[src/rtl/uart_tx_device.sv]
// UART transmitter with a small character FIFO and a registered status word.
// Define UART_TX_PARITY_EN to append an even-parity bit after the data bits.
module uart_tx_device #(
    parameter int DATA_WIDTH   = 8,
    parameter int FIFO_DEPTH   = 4,
    parameter int CLKS_PER_BIT = 16
) (
    input  logic                  clk,
    input  logic                  rst,
    input  logic                  wr_en,
    input  logic [DATA_WIDTH-1:0] wr_data,
    input  logic                  rd_en,
    output logic [DATA_WIDTH-1:0] status,
    output logic                  tx
);
    localparam int PTR_W  = $clog2(FIFO_DEPTH);
    localparam int CNT_W  = PTR_W + 1;
    localparam int BAUD_W = $clog2(CLKS_PER_BIT);
    localparam int BIT_W  = (DATA_WIDTH > 1) ? $clog2(DATA_WIDTH) : 1;

    typedef enum logic [2:0] {
        S_IDLE,
        S_START,
        S_DATA,
`ifdef UART_TX_PARITY_EN
        S_PARITY,
`endif
        S_STOP
    } state_t;

    state_t                  state_q, state_d;
    logic [BAUD_W-1:0]       baud_q, baud_d;
    logic [BIT_W-1:0]        bit_q, bit_d;
    logic [DATA_WIDTH-1:0]   shift_q, shift_d;
    logic                    tx_q, tx_d;
    logic [PTR_W-1:0]        wr_ptr_q, wr_ptr_d, rd_ptr_q, rd_ptr_d;
    logic [CNT_W-1:0]        count_q, count_d;
    logic                    ovf_q, ovf_d;
    logic [DATA_WIDTH-1:0]   status_q, status_d;
    logic [DATA_WIDTH-1:0]   mem_q [FIFO_DEPTH];
`ifdef UART_TX_PARITY_EN
    logic                    parity_q, parity_d;
`endif

    logic baud_end, pop, push, drop, full_now;

    assign baud_end = (baud_q == BAUD_W'(CLKS_PER_BIT - 1));
    assign full_now = (count_q == CNT_W'(FIFO_DEPTH));

    always_comb begin
        state_d = state_q;
        baud_d  = baud_q;
        bit_d   = bit_q;
        shift_d = shift_q;
        pop     = 1'b0;
        case (state_q)
            S_IDLE: begin
                // Only characters already counted last cycle are eligible.
                if (count_q != '0) begin
                    pop     = 1'b1;
                    shift_d = mem_q[rd_ptr_q];
                    baud_d  = '0;
                    bit_d   = '0;
                    state_d = S_START;
                end
            end
            S_START: begin
                if (baud_end) begin
                    baud_d  = '0;
                    state_d = S_DATA;
                end else begin
                    baud_d = baud_q + 1'b1;
                end
            end
            S_DATA: begin
                if (baud_end) begin
                    baud_d = '0;
                    if (bit_q == BIT_W'(DATA_WIDTH - 1)) begin
`ifdef UART_TX_PARITY_EN
                        state_d = S_PARITY;
`else
                        state_d = S_STOP;
`endif
                    end else begin
                        bit_d   = bit_q + 1'b1;
                        shift_d = shift_q >> 1;
                    end
                end else begin
                    baud_d = baud_q + 1'b1;
                end
            end
`ifdef UART_TX_PARITY_EN
            S_PARITY: begin
                if (baud_end) begin
                    baud_d  = '0;
                    state_d = S_STOP;
                end else begin
                    baud_d = baud_q + 1'b1;
                end
            end
`endif
            S_STOP: begin
                if (baud_end) begin
                    baud_d  = '0;
                    state_d = S_IDLE;
                end else begin
                    baud_d = baud_q + 1'b1;
                end
            end
            default: state_d = S_IDLE;
        endcase
    end

`ifdef UART_TX_PARITY_EN
    assign parity_d = pop ? ^mem_q[rd_ptr_q] : parity_q;
`endif

    // The line is registered from the next state so it changes with the FSM.
    always_comb begin
        tx_d = 1'b1;
        case (state_d)
            S_START:  tx_d = 1'b0;
            S_DATA:   tx_d = shift_d[0];
`ifdef UART_TX_PARITY_EN
            S_PARITY: tx_d = parity_d;
`endif
            default:  tx_d = 1'b1;
        endcase
    end

    always_comb begin
        push     = wr_en && (!full_now || pop);
        drop     = wr_en && full_now && !pop;
        wr_ptr_d = push ? wr_ptr_q + 1'b1 : wr_ptr_q;
        rd_ptr_d = pop ? rd_ptr_q + 1'b1 : rd_ptr_q;
        count_d  = count_q + CNT_W'(push) - CNT_W'(pop);
        ovf_d    = drop ? 1'b1 : (rd_en ? 1'b0 : ovf_q);
        status_d    = '0;
        status_d[0] = (state_d != S_IDLE);
        status_d[1] = (count_d == CNT_W'(FIFO_DEPTH));
        status_d[2] = (count_d == '0);
        status_d[3] = ovf_d;
    end

    always_ff @(posedge clk) begin
        if (rst) begin
            state_q  <= S_IDLE;
            baud_q   <= '0;
            bit_q    <= '0;
            shift_q  <= '0;
            tx_q     <= 1'b1;
            wr_ptr_q <= '0;
            rd_ptr_q <= '0;
            count_q  <= '0;
            ovf_q    <= 1'b0;
            status_q <= DATA_WIDTH'(4);
`ifdef UART_TX_PARITY_EN
            parity_q <= 1'b0;
`endif
        end else begin
            state_q  <= state_d;
            baud_q   <= baud_d;
            bit_q    <= bit_d;
            shift_q  <= shift_d;
            tx_q     <= tx_d;
            wr_ptr_q <= wr_ptr_d;
            rd_ptr_q <= rd_ptr_d;
            count_q  <= count_d;
            ovf_q    <= ovf_d;
            status_q <= status_d;
`ifdef UART_TX_PARITY_EN
            parity_q <= parity_d;
`endif
        end
    end

    always_ff @(posedge clk) begin
        if (!rst && push) begin
            mem_q[wr_ptr_q] <= wr_data;
        end
    end

    assign status = status_q;
    assign tx     = tx_q;
endmodule

[config.mk]
export PLATFORM = asap7
export DESIGN_NAME = uart_tx_device
export DESIGN_NICKNAME = d
export VERILOG_FILES = /design/src/rtl/uart_tx_device.sv
export SDC_FILE = /design/constraint.sdc
export NUM_CORES = 1
export LEC_CHECK = 0
export BUFFER_PORTS_ARGS = -buffer_cell BUFx2_ASAP7_75t_R
export CAP_MARGIN = 20
export CORE_MARGIN = 3
export CORE_UTILIZATION = 25
export CORNER = BC
export DETAILED_ROUTE_END_ITERATION = 8
export GPL_TIMING_DRIVEN = 0
export SLEW_MARGIN = 20
export SYNTH_ARGS = -nofsm -noshare
export SYNTH_HDL_FRONTEND = slang
export SYNTH_SLANG_ARGS = --single-unit
[constraint.sdc]
# times in ps, capacitances in fF
create_clock -name clk -period 360 [get_ports clk]
set_input_delay 108 -clock clk [delete_from_list [all_inputs] [get_ports clk]]
set_output_delay 108 -clock clk [all_outputs]
set_load 5 [all_outputs]
==> results.md, run 1 <==
- Crit share post-route: 70.3%
- Count of endpoints failing hold in the final timing report: 0
- Start point of the worst hold path: rd_ptr_q[0]
- Library cell occupying the most area in the post-synthesis netlist: DFFHQNx1
- Number of max-capacitance violations reported: 0
- Total congestion overflow: 0
- Area of the core: 179 sq um
- Worst-case clock skew: 3.19 ps
- Flop and latch count out of synthesis: 63
- Largest family of logic cells by synthesized area: simple AND/OR/NAND/NOR gates
- Total vias in the final route: 3000
- Total net switching power: 0.417 mW
- Buffer cell driving the clock tree root: BUFx4
- Minimum setup slack among reg-to-reg paths: 107 ps
- Wirelength per Cell: 1.66 microns
- Number of global-route vias before repair: 2869
- Critical path data required time: 401 ps
- Cell variety after synth: 34
- Clock buffers created by TritonCTS: 9
- Post-route antenna net violation count: 0
- Net switching fraction of the power: 32.9%
- Worst Hold Class: register to register
- Power share of the clock group: 19.0%
- Max Clock Freq: 3.95 GHz
- Placed wire-length estimate after detailed placement: 629 microns
- Number of antenna cells inserted: 0
- Ys flop type: DFFHQNx1
- Remaining max-slew budget at the tightest pin: 79.9%
- Compound-cell area share of the yosys netlist: 23.6%
- Worst-skew pair later-pin latency: 47 ps
- Number of slew-limit violations in the final report: 0
- Post-route setup TNS: 0 ps
- Count of routing violations after the opening detailed-route iteration: 83
- Last weighted congestion value of the routability-driven placer: 0.508
- Post-CTS setup buffers: 0
- Crit path DAT: 294 ps
- Max clock buf depth: 2
- TritonCTS clock tree: done
- Fraction of synthesis flops using an asynchronous set or reset pin: 0%
- Clock transition at the registers of the reported paths: 17 ps
- Area share of the largest cell type after synthesis: 40.0%
- Overall global routing resource usage: 2.74%
- Hold Crit Depth: 2
- Result of the run: complete, no violations
- Leading cell types by total area after synthesis: DFFHQNx1 40%, OA21x2 6.9%, AND3x1 6.7%
- Die height: 19.6 microns
- Smallest hold slack: 45.0 ps
- Number of instances in the synthesized netlist: 368
- R2R cell count: 9
- Per-instance average area after synthesis: 0.125 sq um
- Number of warnings issued by yosys: 1
- DRC: 0
- Power per cell area: 24300 nW/um^2
- Net count, final: 411
- Setup repair after global routing missed its margin: false
- Total standard cell area after synthesis: 45.9 sq um
- Category of the worst setup path launch point: register
- Internal power of the cells: 0.849 mW
- Simple-gate share of the synthesized area: 24.0%
- Hold_buf cts: 0
- Largest fanout of any net on the critical path: 9
- Top-count cell post-synth: DFFHQNx1
- Transition time of the tightest slew-check pin: 64.4 ps
- Die ar.: 382 sq um
- Routed wire length: 828 microns
- Number of instances resized during post-cts repair: 0
- Xor/xnor share of the synthesized area: 1.75%
- Largest net degree at the start of global routing: 11
- Final critical path time including I/O delays and setup: 253 ps
- Starting density of the core: 25.7%
- CTS H-tree lvls: 3
- Fraction of the mapped netlist area in adder cells: 0.445%
- Number of cell rows: 49
- Final-report setup violation count: 0
- Share of cells above drive strength 1: 32.1%
- Relative contribution of combinational cells to total power: 40.7%
- Worst R2R End: status[1]
- Horizontal die dimension: 19.6 microns
- First-pass GRT wire length: 1.36 mm
- Final Worst Setup Slack: 107 ps
- Sequential-to-total area share from yosys stat: 40.0%
- Number of clock sinks: 63
- Flop pwr share: 40.3%
- Critical path class: register to register
- Vias per cell: 6.00
- Commonest cells in the synthesized netlist: 63 x DFFHQNx1, 59 x INVx1, 35 x AND3x1
- Placement Setup Slack: 56.4 ps
- Worst IR Drop VDD: 3950 uV
- I/O pins: 21
- Reg-to-reg startpoint: state_q[1]
- Critical path capture point type: register
- TritonRoute pass-1 iters: 4
- Layout overhead on the synthesized area: 13.5%
- LEAKAGE: 31.3 nW
- Port Buffers: 16
layout make-up:
type                            instances  area [sq um]
Buffer                                 25          2.06
Clock buffer                           14          1.97
Clock inverter                          1        0.0729
Fill cell                             809           126
Inverter                               59          2.58
Multi-Input combinational cell        220          22.9
Sequential cell                        63          18.4
Tap cell                               98          2.86
Tie cell                                4         0.175
Timing Repair Buffer                   16          1.17
state kept, by name, indices dropped and copies added, names as in the netlist, named ones only:
register and count:
baud_q 4, bit_q 3, count_q 3, mem_q 32, ovf_q 1, rd_ptr_q 2, shift_q 8, state_q 2
status 3, tx 1, wr_ptr_q 2
logic make-up (layout without fill, tap and decap cells):
| family | Yosys count | count (layout) |
|---|---|---|
| XOR/XNOR | 5 | 5 |
| flip-flops | 63 | 63 |
| other | 1 | 4 |
| buffers and inverters | 84 | 115 |
| AO/OA/AOI/OAI | 93 | 93 |
| adder cells (fa/ha/maj) | 1 | 1 |
| AND/OR/NAND/NOR | 121 | 121 |
power groups by stage:
stage          clock network (mW)  logic (mW)  registers (mW)
2_1_floorplan                   0       0.464           0.514
3_3_place_gp                    0       0.512           0.521
3_5_place_dp                    0       0.517           0.521
4_1_cts                     0.243       0.519           0.511
5_1_grt                     0.252       0.545           0.516
6_report                    0.240       0.516           0.510
worst max-delay path by stage:
stage | startpoint | end | slack, ps | depth (start not counted)
after floorplan | wr_en | status[1] | 83 | 8
after global placement | wr_en | status[1] | 61 | 9
after detailed placement | wr_en | status[1] | 56 | 9
after CTS | state_q[0] | status[1] | 108 | 9
after global routing | state_q[1] | status[1] | 97 | 9
final | state_q[1] | status[1] | 107 | 9
worst max-delay path: stages, from the launching register on:
cell and delay [ps]:
DFFHQNx1 37, BUFx2 24, NAND2x1 20, OR3x1 33
AO21x1 23, FAx1 19, XNOR2x2 28, XNOR2x2 22
AND2x2 16, AND4x1 21
cells in the final DEF, fill, tap and decap left out, drive strengths merged, types with 2 or more instances in the layout:
master / n
OR4: 4
NAND2: 33
OA211: 16
INV: 60
AND2: 8
OR5: 2
BUF: 55
AND3: 35
DFFHQN: 63
OA31: 7
NOR2: 15
AOI21: 7
AO21: 23
TIELO: 4
AND4: 2
OAI21: 4
OA21: 31
OR3: 18
NAND3: 2
XNOR2: 4
through the flow:
step                      total power [mW]  util (%)  instance area, sq um  instances
after CTS                             1.27      29.2                  52.1        500
after global routing                  1.31      29.2                  52.1        500
after floorplan                      0.978         -                  46.0        371
after detailed placement              1.04      28.0                  50.1        485
final                                 1.27      29.2                  52.1        500
after global placement                1.03      28.0                  50.1        485
metal layers:
layer | wire length (microns) | up-vias | track usage (%)
M6 | 0 | 0 | 0
M1 | - | 1271 | -
M7 | 0 | - | 0
M3 | 390 | 102 | 5.22
M2 | 346 | 1595 | 5.77
M4 | 57 | 32 | 1.10
M5 | 34 | 0 | 1.26
No activity file was read; power rests on OpenSTA's default activity.
==> inputs of run 2 (changes only) <==
==> constraint.sdc (replaced) <==
# times in ps, capacitances in fF
create_clock -name clk -period 220 [get_ports clk]
set_input_delay 66 -clock clk [delete_from_list [all_inputs] [get_ports clk]]
set_output_delay 66 -clock clk [all_outputs]
set_load 5 [all_outputs]
==> results.md, run 2 (same netlist as run 1, synthesis figures left out) <==
- Category of the worst setup path launch point: register (unchanged)
- TritonCTS clock tree: done (unchanged)
- Vias per cell: 5.92 (was 6.00)
- Power share of the clock group: 18.7% (was 19.0%)
- Series of cell instances along the critical path: AND3x4, OR3x1, AO21x1, FAx1, XNOR2x2, XNOR2x2, AND2x4, AND4x1 (was BUFx2, NAND2x1, OR3x1, AO21x1, FAx1, XNOR2x2, XNOR2x2, AND2x2, AND4x1)
- Final instance area: 54.0 sq um (was 52.1 sq um)
- Final Worst Setup Slack: -11.9 ps (was 107 ps)
- Smallest hold slack: 35.6 ps (was 45.0 ps)
- Number of clock sinks: 63 (unchanged)
- Number of slew-limit violations in the final report: 0 (unchanged)
- Largest net degree at the start of global routing: 12 (was 11)
- Remaining max-slew budget at the tightest pin: 81.9% (was 79.9%)
- Crit share post-route: 105% (was 70.3%)
- Violations in the final reports: negative setup slack
- Placed Cells incl. Taps: 485 (unchanged)
- DP Area: 50.2 sq um (was 50.1 sq um)
- Flop pwr share: 38.3% (was 40.3%)
- Worst Hold Class: input port to register (was register to register)
- CP max stage cell: DFFHQNx2 (was DFFHQNx1)
- Transition time of the tightest slew-check pin: 57.9 ps (was 64.4 ps)
- Number of antenna cells inserted: 0 (unchanged)
- Last weighted congestion value of the routability-driven placer: 0.524 (was 0.508)
- CP peak stage delay: 50 ps (was 37 ps)
- Critical path capture point type: register (unchanged)
- Post-route antenna net violation count: 0 (unchanged)
- LEAKAGE: 33.7 nW (was 31.3 nW)
- Count of routing violations after the opening detailed-route iteration: 41 (was 83)
- Multi-input gate area in the final layout: 23.1 sq um (was 22.9 sq um)
- Number of fillers in the final layout: 796 (was 809)
- Worst-case clock skew: 3.37 ps (was 3.19 ps)
- Number of cell rows: 49 (unchanged)
- Net switching fraction of the power: 32.7% (was 32.9%)
- Clock transition at the registers of the reported paths: 17 ps (about the same)
- Layout overhead on the synthesized area: 17.6% (was 13.5%)
- Biggest registers after layout: mem_q x32, shift_q x8, baud_q x4 (unchanged)
- Dominant delay contributor by cell family on the critical path: simple AND/OR/NAND/NOR gates (unchanged)
- Worst IR Drop VDD: 8470 uV (was 3950 uV)
- Number of non-filler instances in the completed layout: 516 (was 500)
- Most flops, register: mem_q (unchanged)
- Leading cell type in the layout, fill and taps excluded: DFFHQNx1 (unchanged)
- Flip-flop count of the largest register, all copies and words added: 32 (unchanged)
- Routed wire length: 841 microns (was 828 microns)
- Largest fanout of any net on the critical path: 5 (was 9)
- First-pass GRT wire length: 1.37 mm (was 1.36 mm)
- Area of the core: 179 sq um (unchanged)
- Hold_buf cts: 0 (unchanged)
- Result of the run: finished with violations (was complete, no violations)
- Die height: 19.6 microns (unchanged)
- Max Clock Freq: 4.31 GHz (was 3.95 GHz)
- Setup repair after global routing missed its margin: true (was false)
- Horizontal die dimension: 19.6 microns (unchanged)
- Total congestion overflow: 0 (unchanged)
- Crit path DAT: 271 ps (was 294 ps)
- Port Buffers: 16 (unchanged)
- Number of buffer and inverter stages on the critical path: 0 (was 1)
- Internal power of the cells: 1.46 mW (was 0.849 mW)
- Starting density of the core: 25.7% (unchanged)
- Placed wire-length estimate after detailed placement: 616 microns (was 629 microns)
- Max clock buf depth: 2 (unchanged)
- Area used by sequential logic in the layout: 18.4 sq um (about the same)
- Post-route setup TNS: -17.4 ps (was 0 ps)
- Buffer cell driving the clock tree root: BUFx4 (unchanged)
- CTS H-tree lvls: 3 (unchanged)
- Critical path data required time: 259 ps (was 401 ps)
- TritonRoute pass-1 iters: 3 (was 4)
- I/O pins: 21 (unchanged)
- Worst-skew pair later-pin latency: 48 ps (was 47 ps)
- Number of global-route vias before repair: 2890 (was 2869)
- Wirelength per Cell: 1.63 microns (was 1.66 microns)
- Die ar.: 382 sq um (unchanged)
- Layout Utilization: 30.2% (was 29.2%)
- Relative contribution of combinational cells to total power: 43.0% (was 40.7%)
- Power per cell area: 40200 nW/um^2 (was 24300 nW/um^2)
- Share of cells above drive strength 1: 36.1% (was 32.1%)
- Count of endpoints failing hold in the final timing report: 0 (unchanged)
- Total vias in the final route: 3056 (was 3000)
- Dominant cell type by count on the critical path: XNOR2x2 (unchanged)
- Number of max-capacitance violations reported: 0 (unchanged)
- Critical path class: register to register (unchanged)
- Commonest cells after routing, fill and taps aside: 61 x DFFHQNx1, 58 x INVx1, 35 x BUFx2 (was 63 x DFFHQNx1, 59 x INVx1, 39 x BUFx2)
- Total net switching power: 0.711 mW (was 0.417 mW)
- DRC: 0 (unchanged)
- Final critical path time including I/O delays and setup: 232 ps (was 253 ps)
- Net count, final: 426 (was 411)
- Overall global routing resource usage: 2.74% (about the same)
- Final-report setup violation count: 2 (was 0)
- Clock buffers created by TritonCTS: 9 (unchanged)
## run 2: changes by cell type in the layout (fill, tap and decap cells not counted), sizes merged
cell | before | now
INV | 60 | 62
BUF | 55 | 69
## run 2: what timing repair did
item,4_1_cts,5_1_grt
pin swaps,2,2
gates resized for setup,7,0
setup endpoints to repair,3,2
setup buffers,9,6
## run 2: path summary, 6_finish.rpt
check                           cells past startpoint       start     endpoint  slack, ps
worst min-delay path                                2  wr_data[6]  mem_q[3][6]         36
worst max-delay path                                8  count_q[0]    status[1]        -12
worst max register to register                      8  count_q[0]    status[1]        -12
worst min register to register                      1    bit_q[2]     bit_q[2]         44
## run 2: power groups by stage
stage,clock [mW],sequential [mW],combinational [mW]
global placement,0,0.852,0.843
floorplan,0,0.841,0.765
global route,0.426,0.843,0.977
CTS,0.412,0.834,0.916
detailed placement,0,0.852,0.850
finish,0.406,0.833,0.933
## run 2: per-layer routing
metal | track usage [%] | vias up | wire length [microns]
M1 | - | 1302 | -
M2 | 5.69 | 1602 | 350
M3 | 5.15 | 124 | 391
M4 | 1.29 | 28 | 64
M5 | 1.25 | 0 | 35
M6 | 0 | 0 | 0
M7 | 0 | - | 0
## run 2: area by class of cell
class / instances / share of cell area [%]
plain buffers: 25 / 4.08
clock buffers: 13 / 3.59
clock inverters: 3 / 0.405
inverters: 59 / 4.81
multi-input cells: 220 / 42.8
flip-flops and latches: 63 / 34.1
well taps: 98 / 5.29
tie cells: 4 / 0.324
repair buffers: 31 / 4.59
## run 2: worst register-to-register path: cells and delay by family, from the launching register on
kind	cells	stage delay, ps
AOI/OAI and AO/OA	1	21
xor gates and xnor gates	2	51
adders and majority gates	1	18
DFF	1	50
and+or+nand+nor	4	83
## run 2: through the flow
stage / setup slack, ps / power (mW)
2_1_floorplan: -15.3 / 1.61
3_3_place_gp: -32.1 / 1.69
3_5_place_dp: -34.1 / 1.70
4_1_cts: -11.4 / 2.16
5_1_grt: -16.3 / 2.25
6_report: -11.9 / 2.17
==> inputs of run 3 (changes only) <==
--- a/config.mk
+++ b/config.mk
@@ -16,3 +16,4 @@
 export SYNTH_ARGS = -nofsm -noshare
 export SYNTH_HDL_FRONTEND = slang
 export SYNTH_SLANG_ARGS = --single-unit
+export TNS_END_PERCENT = 10
==> results.md, run 3 (same netlist as run 1, synthesis figures left out) <==
- Result of the run: finished with violations (unchanged)
- Violations in the final reports: negative setup slack (unchanged)
- Category of the worst setup path launch point: register (unchanged)
- M4 routed WL: 64 microns (unchanged)
- CP max stage cell: DFFHQNx2 (unchanged)
- Horizontal die dimension: 19.6 microns (unchanged)
- Smallest hold slack: 35.9 ps (was 35.6 ps)
- Minimum setup slack among reg-to-reg paths: -12 ps (about the same)
- Number of antenna cells inserted: 0 (unchanged)
- Die ar.: 382 sq um (unchanged)
- Number of cells on the critical path: 8 (unchanged)
- Grt M2 use: 5.74% (was 5.69%)
- Number of clock sinks: 63 (unchanged)
- TritonRoute pass-1 iters: 4 (was 3)
- Share of cells above drive strength 1: 35.5% (was 36.1%)
- Number of non-filler instances in the completed layout: 512 (was 516)
- Power per cell area: 38900 nW/um^2 (was 40200 nW/um^2)
- Startpoint of the worst setup timing path: count_q[0] (unchanged)
- Overall Power: 2.06 mW (was 2.17 mW)
- Number of buffer and inverter stages on the critical path: 0 (unchanged)
- Routed wire length: 847 microns (was 841 microns)
- Number of cell rows: 49 (unchanged)
- Final Worst Setup Slack: -11.5 ps (was -11.9 ps)
- Setup repair after global routing missed its margin: true (unchanged)
- Total vias in the final route: 3008 (was 3056)
- Transition time of the tightest slew-check pin: 63.0 ps (was 57.9 ps)
- Clock buffers created by TritonCTS: 9 (unchanged)
- M3 layer wire length in the routed design: 401 microns (was 391 microns)
- Number of slew-limit violations in the final report: 0 (unchanged)
- Leading cell type in the layout, fill and taps excluded: DFFHQNx1 (unchanged)
- Max clock buf depth: 2 (unchanged)
- I/O pins: 21 (unchanged)
- Vias per cell: 5.88 (was 5.92)
- Number of max-capacitance violations reported: 0 (unchanged)
- Critical path class: register to register (unchanged)
- Final-report setup violation count: 2 (unchanged)
- Buffer cell driving the clock tree root: BUFx4 (unchanged)
- Most used routing layer: M2 (unchanged)
- Starting density of the core: 25.7% (unchanged)
- Worst Hold Class: input port to register (unchanged)
- Worst-case clock skew: 3.63 ps (was 3.37 ps)
- Final critical path time including I/O delays and setup: 232 ps (about the same)
- Biggest registers after layout: mem_q x32, shift_q x8, baud_q x4 (unchanged)
- M4 routing resource usage after global routing: 1.12% (was 1.29%)
- Largest fanout of any net on the critical path: 6 (was 5)
- Worst R2R End: status[1] (unchanged)
- Largest net degree at the start of global routing: 12 (unchanged)
- M3 Usage GRT: 5.41% (was 5.15%)
- CTS H-tree lvls: 3 (unchanged)
- Layout overhead on the synthesized area: 15.5% (was 17.6%)
- Series of cell instances along the critical path: AND3x2, OR3x2, AO21x1, FAx1, XNOR2x2, XNOR2x2, AND2x2, AND4x1 (was AND3x4, OR3x1, AO21x1, FAx1, XNOR2x2, XNOR2x2, AND2x4, AND4x1)
- Net count, final: 422 (was 426)
- Post-route setup TNS: -14.0 ps (was -17.4 ps)
- Most flops, register: mem_q (unchanged)
- Port Buffers: 16 (unchanged)
- Placed Cells incl. Taps: 485 (unchanged)
- TritonCTS clock tree: done (unchanged)
- Crit share post-route: 105% (about the same)
- Remaining max-slew budget at the tightest pin: 80.3% (was 81.9%)
- Routed length on M2: 347 microns (was 350 microns)
- Last weighted congestion value of the routability-driven placer: 0.507 (was 0.524)
- Final instance area: 53.0 sq um (was 54.0 sq um)
- Critical path capture point type: register (unchanged)
- LEAKAGE: 32.6 nW (was 33.7 nW)
- Number of global-route vias before repair: 2935 (was 2890)
- Count of routing violations after the opening detailed-route iteration: 64 (was 41)
- Count of endpoints failing hold in the final timing report: 0 (unchanged)
- Die height: 19.6 microns (unchanged)
- Hold_buf cts: 0 (unchanged)
- Dominant delay contributor by cell family on the critical path: simple AND/OR/NAND/NOR gates (unchanged)
- First-pass GRT wire length: 1.39 mm (was 1.37 mm)
- Reg-to-reg startpoint: count_q[0] (unchanged)
- Wirelength per Cell: 1.65 microns (was 1.63 microns)
- Dominant cell type by count on the critical path: XNOR2x2 (unchanged)
- Overall global routing resource usage: 2.77% (was 2.74%)
- Clock transition at the registers of the reported paths: 17 ps (about the same)
- Endpoint of the most critical setup path: status[1] (unchanged)
- Worst-skew pair later-pin latency: 48 ps (about the same)
- DRC: 0 (unchanged)
- R2R cell count: 8 (unchanged)
- CP peak stage delay: 51 ps (was 50 ps)
- Crit path DAT: 273 ps (was 271 ps)
- Area of the core: 179 sq um (unchanged)
- Flip-flop count of the largest register, all copies and words added: 32 (unchanged)
- Commonest cells after routing, fill and taps aside: 61 x DFFHQNx1, 59 x INVx1, 35 x BUFx2 (was 61 x DFFHQNx1, 58 x INVx1, 35 x BUFx2)
- Critical path data required time: 261 ps (was 259 ps)
- Max Clock Freq: 4.32 GHz (was 4.31 GHz)
- Worst IR Drop VDD: 5830 uV (was 8470 uV)
- Placed wire-length estimate after detailed placement: 632 microns (was 616 microns)
- Post-route antenna net violation count: 0 (unchanged)
- Total congestion overflow: 0 (unchanged)
- DP Area: 50.2 sq um (about the same)
run 3: cell count changes in the layout (fill, tap and decap cells not counted), sizes merged:
cell / previous run / this run
INV: 62 / 63
BUF: 69 / 64
run 3: layout make-up:
class | instances | area, sq um
Tap cell | 98 | 2.86
Buffer | 25 | 2.20
Fill cell | 826 | 126
Tie cell | 4 | 0.175
Timing Repair Buffer | 27 | 2.13
Sequential cell | 63 | 18.4
Clock inverter | 4 | 0.321
Inverter | 59 | 2.58
Clock buffer | 12 | 1.39
Multi-Input combinational cell | 220 | 23.0
run 3: per-layer routing:
metal / up-vias / share of wire (%)
M1: 1294 / -
M2: 1572 / 41
M3: 114 / 47
M4: 28 / 7.6
M5: 0 / 4.0
M6: 0 / 0
M7: - / 0
run 3: worst min-delay path by stage:
stage,cells past startpoint,slack (ps),to,startpoint
finish,2,36,mem_q[3][2],wr_data[2]
global route,2,32,mem_q[3][2],wr_data[2]
CTS,2,34,mem_q[3][3],wr_data[3]
detailed placement,1,44,bit_q[2],bit_q[2]
global placement,1,44,bit_q[2],bit_q[2]
floorplan,1,42,bit_q[2],bit_q[2]
run 3: repair_timing:
item                       4_1_cts  5_1_grt
pin swaps                        2        0
gates resized for setup          6        0
setup buffers                   11        0
setup endpoints to repair        2        2
run 3: through the flow:
step | util, % | setup slack, ps
floorplan | - | -15.4
global placement | 28.1 | -37.2
detailed placement | 28.1 | -39.5
CTS | 29.7 | -9.86
global route | 29.7 | -15.9
finish | 29.7 | -11.5
run 3: power by group:
group	switching [mW]	internal, mW	leakage, nW
registers	0.106	0.728	9.86
clock network	0.171	0.160	1.32
logic	0.426	0.472	21.5
total	0.703	1.36	32.6
